**src/rtl/celda_tipica_der_izq_if.sv**
```systemverilog
// Serial comparison bus for celda_tipica_der_izq.
// CELDA_EQ_FLAG_EN adds the a_eq_b result line.
interface celda_tipica_der_izq_if #(
    parameter int WIDTH = 8,
    parameter int CNT_W = $clog2(WIDTH + 1)
);
    logic             start;
    logic             bit_valid;
    logic             ser_a;
    logic             ser_b;
    logic             state_q;
    logic [CNT_W-1:0] bit_cnt;
    logic             done;
    logic             a_ge_b;
`ifdef CELDA_EQ_FLAG_EN
    logic             a_eq_b;

    modport master (output start, bit_valid, ser_a, ser_b,
                    input  state_q, bit_cnt, done, a_ge_b, a_eq_b);
    modport slave  (input  start, bit_valid, ser_a, ser_b,
                    output state_q, bit_cnt, done, a_ge_b, a_eq_b);
`else
    modport master (output start, bit_valid, ser_a, ser_b,
                    input  state_q, bit_cnt, done, a_ge_b);
    modport slave  (input  start, bit_valid, ser_a, ser_b,
                    output state_q, bit_cnt, done, a_ge_b);
`endif
endinterface

```
**src/rtl/celda_tipica_der_izq.sv**
```systemverilog
// LSB-first iterative comparator cell plus a serial engine reporting A >= B.
// Optional equality flag: define CELDA_EQ_FLAG_EN.
module celda_tipica_der_izq #(
    parameter int WIDTH = 8,
    parameter int CNT_W = $clog2(WIDTH + 1)
) (
    input  logic clk,
    input  logic rst_n,
    input  logic p,
    input  logic Ai,
    input  logic Bi,
    output logic P,
    celda_tipica_der_izq_if.slave sif
);
    typedef enum logic {ST_B = 1'b0, ST_A = 1'b1} st_e;

    // Differing bits override the running state; equal bits keep it.
    function automatic logic cell_f(input logic ps, input logic ai, input logic bi);
        return (ai & ~bi) | (~(ai ^ bi) & ps);
    endfunction

    assign P = cell_f(p, Ai, Bi);

    st_e              st_q, st_d, st_base;
    logic [CNT_W-1:0] cnt_q, cnt_d, cnt_base;
    logic             done_q, done_d;
    logic             ge_q, ge_d;
    logic             take, last, nxt_bit;
`ifdef CELDA_EQ_FLAG_EN
    logic             eq_q, eq_d, eq_base;
    logic             aeq_q, aeq_d;
`endif

    always_comb begin
        // start restarts from state a with an empty count, so a bit in the same cycle builds on that
        st_base  = sif.start ? ST_A : st_q;
        cnt_base = sif.start ? '0 : cnt_q;
        take     = sif.bit_valid && (sif.start || !done_q);
        nxt_bit  = cell_f(st_base, sif.ser_a, sif.ser_b);
        last     = take && (cnt_base == CNT_W'(WIDTH - 1));

        st_d   = st_base;
        cnt_d  = cnt_base;
        done_d = sif.start ? 1'b0 : done_q;
        ge_d   = sif.start ? 1'b0 : ge_q;
        if (take) begin
            st_d  = st_e'(nxt_bit);
            cnt_d = cnt_base + CNT_W'(1);
        end
        if (last) begin
            done_d = 1'b1;
            ge_d   = nxt_bit;
        end
`ifdef CELDA_EQ_FLAG_EN
        eq_base = sif.start ? 1'b1 : eq_q;
        eq_d    = eq_base;
        aeq_d   = sif.start ? 1'b0 : aeq_q;
        if (take && (sif.ser_a != sif.ser_b))
            eq_d = 1'b0;
        if (last)
            aeq_d = eq_d;
`endif
    end

    always_ff @(posedge clk or negedge rst_n) begin
        if (!rst_n) begin
            st_q   <= ST_A;
            cnt_q  <= '0;
            done_q <= 1'b0;
            ge_q   <= 1'b0;
        end else begin
            st_q   <= st_d;
            cnt_q  <= cnt_d;
            done_q <= done_d;
            ge_q   <= ge_d;
        end
    end

`ifdef CELDA_EQ_FLAG_EN
    always_ff @(posedge clk or negedge rst_n) begin
        if (!rst_n) begin
            eq_q  <= 1'b1;
            aeq_q <= 1'b0;
        end else begin
            eq_q  <= eq_d;
            aeq_q <= aeq_d;
        end
    end

    assign sif.a_eq_b = aeq_q;
`endif

    assign sif.state_q = st_q;
    assign sif.bit_cnt = cnt_q;
    assign sif.done    = done_q;
    assign sif.a_ge_b  = ge_q;
endmodule

```
**src/flat_wrapper.sv**
```systemverilog
// flat-port wrapper written by rule: the top's interface ports become plain ports
module celda_tipica_der_izq_flat 
#(
    parameter int WIDTH = 8,
    parameter int CNT_W = $clog2(WIDTH + 1)
)
  (clk, rst_n, p, Ai, Bi, P, sif_start, sif_bit_valid, sif_ser_a, sif_ser_b, sif_state_q, sif_bit_cnt, sif_done, sif_a_ge_b);
  celda_tipica_der_izq_if #(.WIDTH(WIDTH), .CNT_W(CNT_W)) sif_i ();
  input  logic clk;
  input  logic rst_n;
  input  logic p;
  input  logic Ai;
  input  logic Bi;
  output logic P;
  input wire logic [$bits(sif_i.start)-1:0] sif_start;
  input wire logic [$bits(sif_i.bit_valid)-1:0] sif_bit_valid;
  input wire logic [$bits(sif_i.ser_a)-1:0] sif_ser_a;
  input wire logic [$bits(sif_i.ser_b)-1:0] sif_ser_b;
  output wire logic [$bits(sif_i.state_q)-1:0] sif_state_q;
  output wire logic [$bits(sif_i.bit_cnt)-1:0] sif_bit_cnt;
  output wire logic [$bits(sif_i.done)-1:0] sif_done;
  output wire logic [$bits(sif_i.a_ge_b)-1:0] sif_a_ge_b;
  assign sif_i.start = sif_start;
  assign sif_i.bit_valid = sif_bit_valid;
  assign sif_i.ser_a = sif_ser_a;
  assign sif_i.ser_b = sif_ser_b;
  assign sif_state_q = sif_i.state_q;
  assign sif_bit_cnt = sif_i.bit_cnt;
  assign sif_done = sif_i.done;
  assign sif_a_ge_b = sif_i.a_ge_b;
  celda_tipica_der_izq #(.WIDTH(WIDTH), .CNT_W(CNT_W)) u_core (.clk(clk), .rst_n(rst_n), .p(p), .Ai(Ai), .Bi(Bi), .P(P), .sif(sif_i));
endmodule
```
**config.mk**
```make
export PLATFORM = asap7
export DESIGN_NAME = celda_tipica_der_izq_flat
export DESIGN_NICKNAME = d
export VERILOG_FILES = /design/src/rtl/celda_tipica_der_izq_if.sv /design/src/rtl/celda_tipica_der_izq.sv /design/src/flat_wrapper.sv
export SDC_FILE = /design/constraint.sdc
export NUM_CORES = 1
export LEC_CHECK = 0
export ABC_CLOCK_PERIOD_IN_PS = 205
export BUFFER_PORTS_ARGS = -buffer_cell BUFx2_ASAP7_75t_R
export CAP_MARGIN = 25
export CELL_PAD_IN_SITES_DETAIL_PLACEMENT = 1
export CELL_PAD_IN_SITES_GLOBAL_PLACEMENT = 1
export CORE_MARGIN = 1
export CORE_UTILIZATION = 36
export CORNER = BC
export CTS_CLUSTER_DIAMETER = 50
export DETAILED_ROUTE_END_ITERATION = 6
export GPL_TIMING_DRIVEN = 0
export PLACE_DENSITY_LB_ADDON = 0.1
export SKIP_CTS_REPAIR_TIMING = 1
export SKIP_LAST_GASP = 1
export SLEW_MARGIN = 10
export SYNTH_ARGS = -nofsm -noshare
export SYNTH_HDL_FRONTEND = slang
export SYNTH_SLANG_ARGS = --single-unit
```
**constraint.sdc**
```tcl
# times in ps, capacitances in fF
create_clock -name clk -period 205 [get_ports clk]
set_clock_uncertainty 10 [all_clocks]
set_input_delay 10.25 -clock clk [delete_from_list [all_inputs] [get_ports clk]]
set_output_delay 10.25 -clock clk [all_outputs]
set_load 1 [all_outputs]
```
==> metrics.yaml, run 1 <==
portBuffers: 15
swShare: 0.3063
internal_power_mw: 0.07759
cts-root-buf: "BUFx2"
m2_length_um: 40
ir_worst_vdd_mv: 2.172
grt_most_used_layer: "M3"
final_max_slew_viol_count: 0
p_clk_frac: 0.406
multiInputGateArea_sq_um: 2.464
synth_top_area_frac: 0.4584
detailedRoute.firstIterationViolations: 12
powerDensity_mw_per_mm2: 12770
nNetsFinal: 83
hold_violations: 0
netlist_area_sq_um: 5.788
initial_core_util: 0.3884
yosys_warnings: 1
clock.fmax_mhz: 6146
drc: 0
post-route-period-util: 0.7937
final_cells: 101
row_count: 14
fin_crit_ps: 162.7
outcome: "complete, no violations"
leakagePower_nw: 4.228
path_clk_slew_ps: 11
die_w_um: 6.009
worstPathArrival_ps: 167
ys_seq_area_frac: 0.4584
wl_m3_um: 60
reg2reg_slack_ps: 42
ys_top_cells_by_area: "DFFASRHQNx1, INVx1, XNOR2x2"
cts_buffer_depth: 2
dr.pass1.iters: 2
dr_total_vias: 463
crit_path_start_kind: "flop"
die_h_um: 6.009
crit_path_end_kind: "flop"
dp_hpwl_um: 90.30
htree_levels: 1
synth-seq-cells: 7
worstMarginPinSlew_ps: 38.50
m4_length_um: 12
worstSetupPathType: "reg -> reg"
power_mw: 0.1119
tritoncts: "built"
seq_area_sq_um: 2.654
cap_violations: 0
setup_violations: 0
power.switching_mw: 0.03426
synthToLayoutAreaGrowth_pct: 51.39
grt_max_degree: 9
yosysUniqueCellTypes: 21
ant_nets: 0
cts.sinks: 7
via_per_inst: 4.584
r2r-end: "u_core.sif.bit_cnt[3]"
synth_area_per_cell_sq_um: 0.1412
cp_max_fo: 4
grtUsagem3: 0.07587
p_comb_frac: 0.242
timing.rr.start: "u_core.sif.done"
yosys.area.top_type: "DFFASRHQNx1"
clock_latency_ps: 28
fillCellCount: 127
final_util: 0.5881
layout_common_cells: "BUFx2, INVx1, DFFASRHQNx1, TIEHIx1"
use_m4: 0.04101
overflow: 0
worst_ep_required_time_ps: 209
ioPinCount: 17
drive_gt1_frac: 0.5616
max_slew_margin: 0.8797
syn_inst: 41
grt_use_m2: 0.07576
grt_pass1_vias: 443
tns_ps: 0
drt_wl_total_um: 119
numPlacedInstances: 90
gp_congestion: 0.4946
dieArea_sq_um: 36.11
grt_usage: 0.04388
cts_inserted_buffers: 3
reg2reg_depth: 4
wire_per_inst_um: 1.178
layout_commonest_cell: "BUFx2"
power.sequential.fraction: 0.352
antenna_cells: 0
holdCritPathClass: "in -> async"
rsz0062_at_grt: "false"
core_sq_um: 14.90
grt_pass1_wl_um: 183
## sequential cells by signal, indices dropped and copies added, names as in the netlist
signal              count
u_core.sif.bit_cnt      4
u_core.sif.a_ge_b       1
u_core.sif.done         1
u_core.sif.state_q      1
## power groups by stage
stage               Clock (mW)  Combinational (mW)  Sequential (mW)
finish                  0.0454              0.0271           0.0394
global route            0.0481              0.0286           0.0397
CTS                     0.0461              0.0242           0.0394
detailed placement           0              0.0242           0.0401
global placement             0              0.0240           0.0401
floorplan                    0              0.0154           0.0398
## routing by layer
| layer | vias to the layer above | part of all wire |
|---|---|---|
| M2 | 243 | 0.34 |
| M6 | 0 | 0 |
| M3 | 22 | 0.50 |
| M1 | 187 | - |
| M4 | 11 | 0.10 |
| M7 | - | 0 |
| M5 | 0 | 0.050 |
## per-stage QoR
step | worst slack (ps) | hold slack, ps | cell area, sq um
CTS | 41.55 | -31.45 | 8.252
global placement | 44.10 | 4.781 | 7.961
finish | 42.29 | 2.730 | 8.763
detailed placement | 42.87 | 4.769 | 7.961
global route | 38.08 | 2.028 | 8.763
floorplan | 51.39 | -25.54 | 6.051
## cell families (layout without fill, tap and decap cells)
family | after synthesis | after routing | share of synthesized area
AOI/OAI and AO/OA | 9 | 9 | 0.1814
xor gates and xnor gates | 2 | 2 | 0.05542
adders and majority gates | 1 | 1 | 0.02267
buffers and inverters | 11 | 37 | 0.1083
DFF | 7 | 7 | 0.4584
other | 1 | 7 | 0.007557
and+or+nand+nor | 10 | 10 | 0.1662
## area by class of cell
cell class / instances / share of cell area
flip-flops and latches: 7 / 0.3028
multi-input cells: 22 / 0.2812
repair buffers: 22 / 0.1830
well taps: 28 / 0.09318
inverters: 10 / 0.05491
tie cells: 7 / 0.03494
clock buffers: 4 / 0.03328
plain buffers: 1 / 0.01664
## how the worst max path moves through the flow
stage / from / end / slack, ps / cells past startpoint
2_1_floorplan: u_core.sif.done / u_core.sif.done / 51 / 4
3_3_place_gp: u_core.sif.done / u_core.sif.done / 44 / 4
3_5_place_dp: u_core.sif.done / u_core.sif.done / 43 / 4
4_1_cts: u_core.sif.done / u_core.sif.bit_cnt[3] / 42 / 4
5_1_grt: u_core.sif.done / u_core.sif.bit_cnt[3] / 38 / 4
6_report: u_core.sif.done / u_core.sif.bit_cnt[3] / 42 / 4
## Yosys cell counts
cell type	number
INVx1	8
DFFASRHQNx1	7
NOR2x1	3
OA21x2	3
AO21x1	2
OR2x2	2
XNOR2x2	2
AND2x2	1
AND3x1	1
AO32x2	1
AOI211x1	1
AOI22x1	1
BUFx6f	1
INVx2	1
INVx3	1
MAJx2	1
NAND2x2	1
OA211x2	1
OR3x1	1
OR5x1	1
TIEHIx1	1
## critical path, stage by stage (launching register included)
cell	delay [ps]
DFFASRHQNx1	53
NAND2x2	11
OR5x1	40
NOR2x1	16
OR2x2	18
Power figures use the tool's default switching activity.
==> run 2, diff against run 1 <==
--- a/config.mk
+++ b/config.mk
@@ -5,13 +5,13 @@
 export SDC_FILE = /design/constraint.sdc
 export NUM_CORES = 1
 export LEC_CHECK = 0
-export ABC_CLOCK_PERIOD_IN_PS = 205
+export ABC_CLOCK_PERIOD_IN_PS = 140
 export BUFFER_PORTS_ARGS = -buffer_cell BUFx2_ASAP7_75t_R
 export CAP_MARGIN = 25
 export CELL_PAD_IN_SITES_DETAIL_PLACEMENT = 1
 export CELL_PAD_IN_SITES_GLOBAL_PLACEMENT = 1
 export CORE_MARGIN = 1
-export CORE_UTILIZATION = 36
+export CORE_UTILIZATION = 32
 export CORNER = BC
 export CTS_CLUSTER_DIAMETER = 50
 export DETAILED_ROUTE_END_ITERATION = 6
==> constraint.sdc (replaced) <==
# times in ps, capacitances in fF
create_clock -name clk -period 140 [get_ports clk]
set_clock_uncertainty 10 [all_clocks]
set_input_delay 7 -clock clk [delete_from_list [all_inputs] [get_ports clk]]
set_output_delay 7 -clock clk [all_outputs]
set_load 1 [all_outputs]
==> run 2 against run 1 <==
Effect of this change:
- worst setup slack worse by 61 ps
- total power is 48% higher
- clock-buffer cell count stayed put
- highest routed layer unchanged
- sequential power is 46% higher
- critical endpoint is now u_core.sif.done
- register-to-register slack worse by 61 ps
- non-clock buffer count is 2 higher
- the run now ends with hold timing, setup timing unresolved
- final cell count is 4.0% higher
- maximum frequency is 2.7% higher
- flip-flop and latch count stayed put
- final area is 2.5% higher
==> metrics.yaml, run 2 (synthesis gave the netlist of run 1 again) <==
grt_max_degree: 9  # unchanged
post-route-period-util: 1.132  # was 0.7937
power.sequential.fraction: 0.348  # was 0.352
swShare: 0.3112  # was 0.3063
outcome: "complete, but fails checks"  # was complete, no violations
hold_violations: 1  # was 0
ioPinCount: 17  # unchanged
critical_path.cell_chain: "NAND2x2, OR5x1, NOR2x1, OA21x2"  # was NAND2x2, OR5x1, NOR2x1, OR2x2
p_clk_frac: 0.408  # was 0.406
internal_power_mw: 0.1141  # was 0.07759 mW
die_h_um: 6.253  # was 6.009 um
holdCritPathClass: "in -> async"  # unchanged
final_util: 0.5265  # was 0.5881
wire_per_inst_um: 1.152  # was 1.178 um
crit_path_start_kind: "flop"  # unchanged
fin_crit_ps: 158.4  # was 162.7 ps
drt_wl_total_um: 121  # was 119 um
antenna_cells: 0  # unchanged
worstPathArrival_ps: 164  # was 167 ps
worstSetupPathType: "reg -> reg"  # unchanged
clock.fmax_mhz: 6312  # was 6146 MHz
grt_pass1_vias: 433  # was 443
path_clk_slew_ps: 12  # was 11 ps
ir_worst_vdd_mv: 3.355  # was 2.172 mV
post_dp_cell_area_sq_um: 8.019  # was 7.961 sq um
setup_violations: 6  # was 0
cp_slowest_cell: "DFFASRHQNx1"  # unchanged
tritoncts: "built"  # unchanged
violations: "hold timing, setup timing"
dr_total_vias: 474  # was 463
reg2reg_slack_ps: -18  # was 42 ps
wl_m3_um: 56  # was 60 um
pre_cts_ws_ps: -17.30  # was 42.87 ps
max_slew_margin: 0.8807  # was 0.8797
m4_length_um: 13  # was 12 um
via_per_inst: 4.514  # was 4.584
crit_start: "u_core.sif.done"  # unchanged
worst_ep_required_time_ps: 146  # was 209 ps
htree_levels: 1  # unchanged
power_mw: 0.1657  # was 0.1119 mW
rsz0062_at_grt: "true"  # was false
layout_commonest_cell: "BUFx2"  # unchanged
detailedRoute.firstIterationViolations: 7  # was 12
overflow: 0  # unchanged
dr.pass1.iters: 2  # unchanged
nNetsFinal: 85  # was 83
dieArea_sq_um: 39.10  # was 36.11 sq um
worstMarginPinSlew_ps: 38.19  # was 38.50 ps
largest_register_ffs: 4  # unchanged
core_sq_um: 17.06  # was 14.90 sq um
layout_common_cells: "BUFx2, INVx1, DFFASRHQNx1, TIEHIx1"  # unchanged
crit_path_end_kind: "flop"  # unchanged
ant_nets: 0  # unchanged
cpPeakStageDelay_ps: 54  # was 53 ps
cts_buffer_depth: 2  # unchanged
timing.rr.start: "u_core.sif.done"  # unchanged
row_count: 15  # was 14
critPathCapture: "u_core.sif.done"  # was u_core.sif.bit_cnt[3]
worst_slack_ps: -18.42  # was 42.29 ps
r2r-end: "u_core.sif.done"  # was u_core.sif.bit_cnt[3]
leakagePower_nw: 4.422  # was 4.228 nW
grt_pass1_wl_um: 184  # was 183 um
final_max_slew_viol_count: 0  # unchanged
dp_hpwl_um: 94.50  # was 90.30 um
gp_congestion: 0.4764  # was 0.4946
clock_latency_ps: 28  # about the same
drive_gt1_frac: 0.5733  # was 0.5616
cts_inserted_buffers: 3  # unchanged
die_w_um: 6.253  # was 6.009 um
m2_length_um: 46  # was 40 um
drc: 0  # unchanged
power.switching_mw: 0.05155  # was 0.03426 mW
cap_violations: 0  # unchanged
initial_core_util: 0.3393  # was 0.3884
cts-root-buf: "BUFx2"  # unchanged
hold_slack_ps: -0.2748  # was 2.730 ps
postLayoutCellArea_sq_um: 8.981  # was 8.763 sq um
p_comb_frac: 0.244  # was 0.242
reg2reg_depth: 4  # unchanged
grt_usage: 0.04115  # was 0.04388
powerDensity_mw_per_mm2: 18440  # was 12770 mW/mm^2
cts.sinks: 7  # unchanged
portBuffers: 15  # unchanged
cp_max_fo: 4  # unchanged
synthToLayoutAreaGrowth_pct: 55.17  # was 51.39%
[run 2: cell types whose count changed in the layout (fill, tap and decap cells not counted)]
cell   change
BUFx3      +1
BUFx2      +1
[run 2: worst min path at each step]
stage	start	end	depth (start not counted)
after floorplan	rst_n	u_core.sif.state_q	0
after global placement	rst_n	u_core.sif.state_q	1
after detailed placement	rst_n	u_core.sif.state_q	1
after CTS	rst_n	u_core.sif.bit_cnt[2]	1
after global routing	rst_n	u_core.sif.bit_cnt[2]	4
final	rst_n	u_core.sif.bit_cnt[3]	4
[run 2: per-stage QoR]
stage	setup TNS [ps]	cells
finish	-65.01	105
global route	-88.79	105
CTS	-63.89	96
detailed placement	-57.93	92
global placement	-54.28	92
floorplan	-26.50	47
[run 2: metal layers]
| layer | track usage | vias up | share of wire |
|---|---|---|---|
| M4 | 0.02665 | 10 | 0.11 |
| M5 | 0.02257 | 0 | 0.033 |
| M7 | 0 | - | 0 |
| M1 | - | 191 | - |
| M6 | 0 | 0 | 0 |
| M2 | 0.07958 | 251 | 0.38 |
| M3 | 0.07550 | 22 | 0.46 |
[run 2: final cells by class]
class	instances	area (sq um)
Buffer	1	0.1458
Clock buffer	4	0.2916
Fill cell	143	8.077
Inverter	10	0.4811
Multi-Input combinational cell	22	2.464
Sequential cell	7	2.654
Tap cell	30	0.8748
Tie cell	7	0.3062
Timing Repair Buffer	24	1.764
[run 2: critical path, delay by kind of cell, from the launching register on]
family	cells	cell delay (ps)
flops	1	54
compound gates	1	18
simple gates	3	63
[run 2: power by group through the flow]
stage | logic, mW | registers [mW] | clock network [mW]
floorplan | 0.0225 | 0.0583 | 0
global placement | 0.0351 | 0.0588 | 0
detailed placement | 0.0355 | 0.0589 | 0
CTS | 0.0356 | 0.0578 | 0.0677
global route | 0.0424 | 0.0582 | 0.0702
finish | 0.0404 | 0.0577 | 0.0676
==> run 3, diff against run 2 <==
--- a/config.mk
+++ b/config.mk
@@ -11,12 +11,13 @@
 export CELL_PAD_IN_SITES_DETAIL_PLACEMENT = 1
 export CELL_PAD_IN_SITES_GLOBAL_PLACEMENT = 1
 export CORE_MARGIN = 1
-export CORE_UTILIZATION = 32
+export CORE_UTILIZATION = 34
 export CORNER = BC
+export CTS_BUF_LIST = BUFx8_ASAP7_75t_R
 export CTS_CLUSTER_DIAMETER = 50
 export DETAILED_ROUTE_END_ITERATION = 6
 export GPL_TIMING_DRIVEN = 0
-export PLACE_DENSITY_LB_ADDON = 0.1
+export PLACE_DENSITY_LB_ADDON = 0.12
 export SKIP_CTS_REPAIR_TIMING = 1
 export SKIP_LAST_GASP = 1
 export SLEW_MARGIN = 10
==> run 3 against run 2 <==
Effect of this change:
- the run ends with setup timing unresolved
- worst hold slack better by 2.1 ps
- clock power grew 92%
- non-clock buffer count is 3 higher
- total power increased by 39%
- utilization up 8.9 points
- sequential power about the same
- combinational power rose by 5.2%
- critical path depth unchanged
- critical endpoint unchanged
- largest cell class unchanged
- highest routed layer unchanged
==> metrics.yaml, run 3 (synthesis gave the netlist of run 1 again) <==
outcome: "complete, but fails checks"  # unchanged
ant_nets: 0  # unchanged
rsz0062_at_grt: "true"  # unchanged
fin_crit_ps: 155.5  # was 158.4 ps
holdPathStages: 4
timing.rr.start: "u_core.sif.done"  # unchanged
clock.fmax_mhz: 6432  # was 6312 MHz
gp_congestion: 0.4887  # was 0.4764
ioPinCount: 17  # unchanged
cap_violations: 0  # unchanged
grt_usage: 0.04189  # was 0.04115
die_w_um: 6.126  # was 6.253 um
worst_slack_ps: -15.47  # was -18.42 ps
overflow: 0  # unchanged
p_clk_frac: 0.564  # was 0.408
cts.sinks: 7  # unchanged
dr.pass1.iters: 1  # was 2
holdPathEnd: "u_core.sif.state_q"
drt_wl_total_um: 132  # was 121 um
swShare: 0.2360  # was 0.3112
worstMarginPinSlew_ps: 33.93  # was 38.19 ps
power.sequential.fraction: 0.252  # was 0.348
crit_path_start_kind: "flop"  # unchanged
antenna_cells: 0  # unchanged
power_mw: 0.2306  # was 0.1657 mW
seq_area_sq_um: 2.654  # unchanged
dr_total_vias: 494  # was 474
reg2reg_slack_ps: -15  # was -18 ps
r2r-end: "u_core.sif.done"  # unchanged
wl_m3_um: 69  # was 56 um
violations: "setup timing"  # was hold timing, setup timing
cp_max_fo: 4  # unchanged
initial_core_util: 0.3781  # was 0.3393
portBuffers: 15  # unchanged
numPlacedInstances: 90  # was 92
m4_length_um: 12  # was 13 um
wire_per_inst_um: 1.245  # was 1.152 um
tritoncts: "built"  # unchanged
synthToLayoutAreaGrowth_pct: 62.73  # was 55.17%
hold_violations: 0  # was 1
powerDensity_mw_per_mm2: 24490  # was 18440 mW/mm^2
critical_path.cell_chain: "NAND2x2, OR5x1, NOR2x1, OA21x2"  # unchanged
cts-root-buf: "BUFx8"  # was BUFx2
worstPathArrival_ps: 164  # about the same
die_h_um: 6.126  # was 6.253 um
p_comb_frac: 0.184  # was 0.244
worst_ep_required_time_ps: 148  # was 146 ps
grt_max_degree: 9  # unchanged
drive_gt1_frac: 0.5769  # was 0.5733
reg2reg_depth: 4  # unchanged
final_cells: 106  # was 105
cp_slowest_cell: "DFFASRHQNx1"  # unchanged
crit_family: "simple AND/OR/NAND/NOR gates"  # unchanged
setup_violations: 6  # unchanged
leakagePower_nw: 4.851  # was 4.422 nW
layout_common_cells: "BUFx2, INVx1, DFFASRHQNx1, TIEHIx1"  # unchanged
ir_worst_vdd_mv: 6.180  # was 3.355 mV
dieArea_sq_um: 37.53  # was 39.10 sq um
internal_power_mw: 0.1762  # was 0.1141 mW
cpPeakStageDelay_ps: 50  # was 54 ps
power.switching_mw: 0.05444  # was 0.05155 mW
core_sq_um: 15.31  # was 17.06 sq um
hold_start: "sif_bit_valid"
layout_commonest_cell: "BUFx2"  # unchanged
htree_levels: 1  # unchanged
holdCritPathClass: "in -> reg"  # was in -> async
grt_pass1_vias: 465  # was 433
final_util: 0.6152  # was 0.5265
crit_buf_inv: 0  # unchanged
max_slew_margin: 0.8940  # was 0.8807
via_per_inst: 4.660  # was 4.514
detailedRoute.firstIterationViolations: 0  # was 7
largest_register_ffs: 4  # unchanged
post-route-period-util: 1.111  # was 1.132
cts_buffer_depth: 2  # unchanged
clock_latency_ps: 31  # was 28 ps
tns_ps: -49.27  # was -65.01 ps
crit_path_end_kind: "flop"  # unchanged
drc: 0  # unchanged
worstSetupPathType: "reg -> reg"  # unchanged
path_clk_slew_ps: 8  # was 12 ps
nNetsFinal: 88  # was 85
cts_inserted_buffers: 3  # unchanged
final_max_slew_viol_count: 0  # unchanged
multiInputGateArea_sq_um: 2.464  # unchanged
fillCellCount: 125  # was 143
dp_hpwl_um: 90.60  # was 94.50 um
m2_length_um: 45  # was 46 um
row_count: 14  # was 15
grt_pass1_wl_um: 189  # was 184 um
## run 3: cell count changes in the layout (fill, tap and decap cells not counted), sizes merged
cell,delta
BUF,+2
INV,+1
## run 3: worst register-to-register path, delay by kind of cell (launching register included)
family	cells	stage delay, ps
simple gates	3	64
flops	1	50
compound gates	1	19
## run 3: power groups by stage
| stage | clock network [mW] | logic [mW] | registers, mW |
|---|---|---|---|
| 2_1_floorplan | 0 | 0.0225 | 0.0583 |
| 3_3_place_gp | 0 | 0.0352 | 0.0587 |
| 3_5_place_dp | 0 | 0.0354 | 0.0588 |
| 4_1_cts | 0.131 | 0.0355 | 0.0580 |
| 5_1_grt | 0.135 | 0.0447 | 0.0584 |
| 6_report | 0.130 | 0.0425 | 0.0580 |
## run 3: area by class of cell
cell class / count / area share
Clock inverter: 1 / 0.004644
Tie cell: 7 / 0.03251
Timing Repair Buffer: 27 / 0.2105
Clock buffer: 3 / 0.05573
Inverter: 10 / 0.05108
Sequential cell: 7 / 0.2817
Tap cell: 28 / 0.08669
Buffer: 1 / 0.01548
Multi-Input combinational cell: 22 / 0.2616
## run 3: metrics by stage
| step | hold WS (ps) | setup WS [ps] | area, sq um |
|---|---|---|---|
| 6_report | 1.855 | -15.47 | 9.419 |
| 5_1_grt | 2.926 | -19.65 | 9.419 |
| 4_1_cts | -35.54 | -16.81 | 8.529 |
| 3_5_place_dp | 1.565 | -15.99 | 7.961 |
| 3_3_place_gp | 1.671 | -16.38 | 7.961 |
| 2_1_floorplan | -28.79 | -9.271 | 6.051 |
## run 3: worst max-delay path by stage
stage                     depth (start not counted)  slack, ps               to             from
after floorplan                                   4         -9  u_core.sif.done  u_core.sif.done
after global placement                            4        -16  u_core.sif.done  u_core.sif.done
after detailed placement                          4        -16  u_core.sif.done  u_core.sif.done
after CTS                                         4        -17  u_core.sif.done  u_core.sif.done
after global routing                              4        -20  u_core.sif.done  u_core.sif.done
final                                             4        -15  u_core.sif.done  u_core.sif.done
## run 3: metal layers
layer	up-vias	part of all wire	GRT usage
M1	197	-	-
M6	0	0	0
M7	-	0	0
M2	259	0.34	0.07970
M3	28	0.52	0.07374
M5	0	0.030	0.02306
M4	10	0.091	0.03306
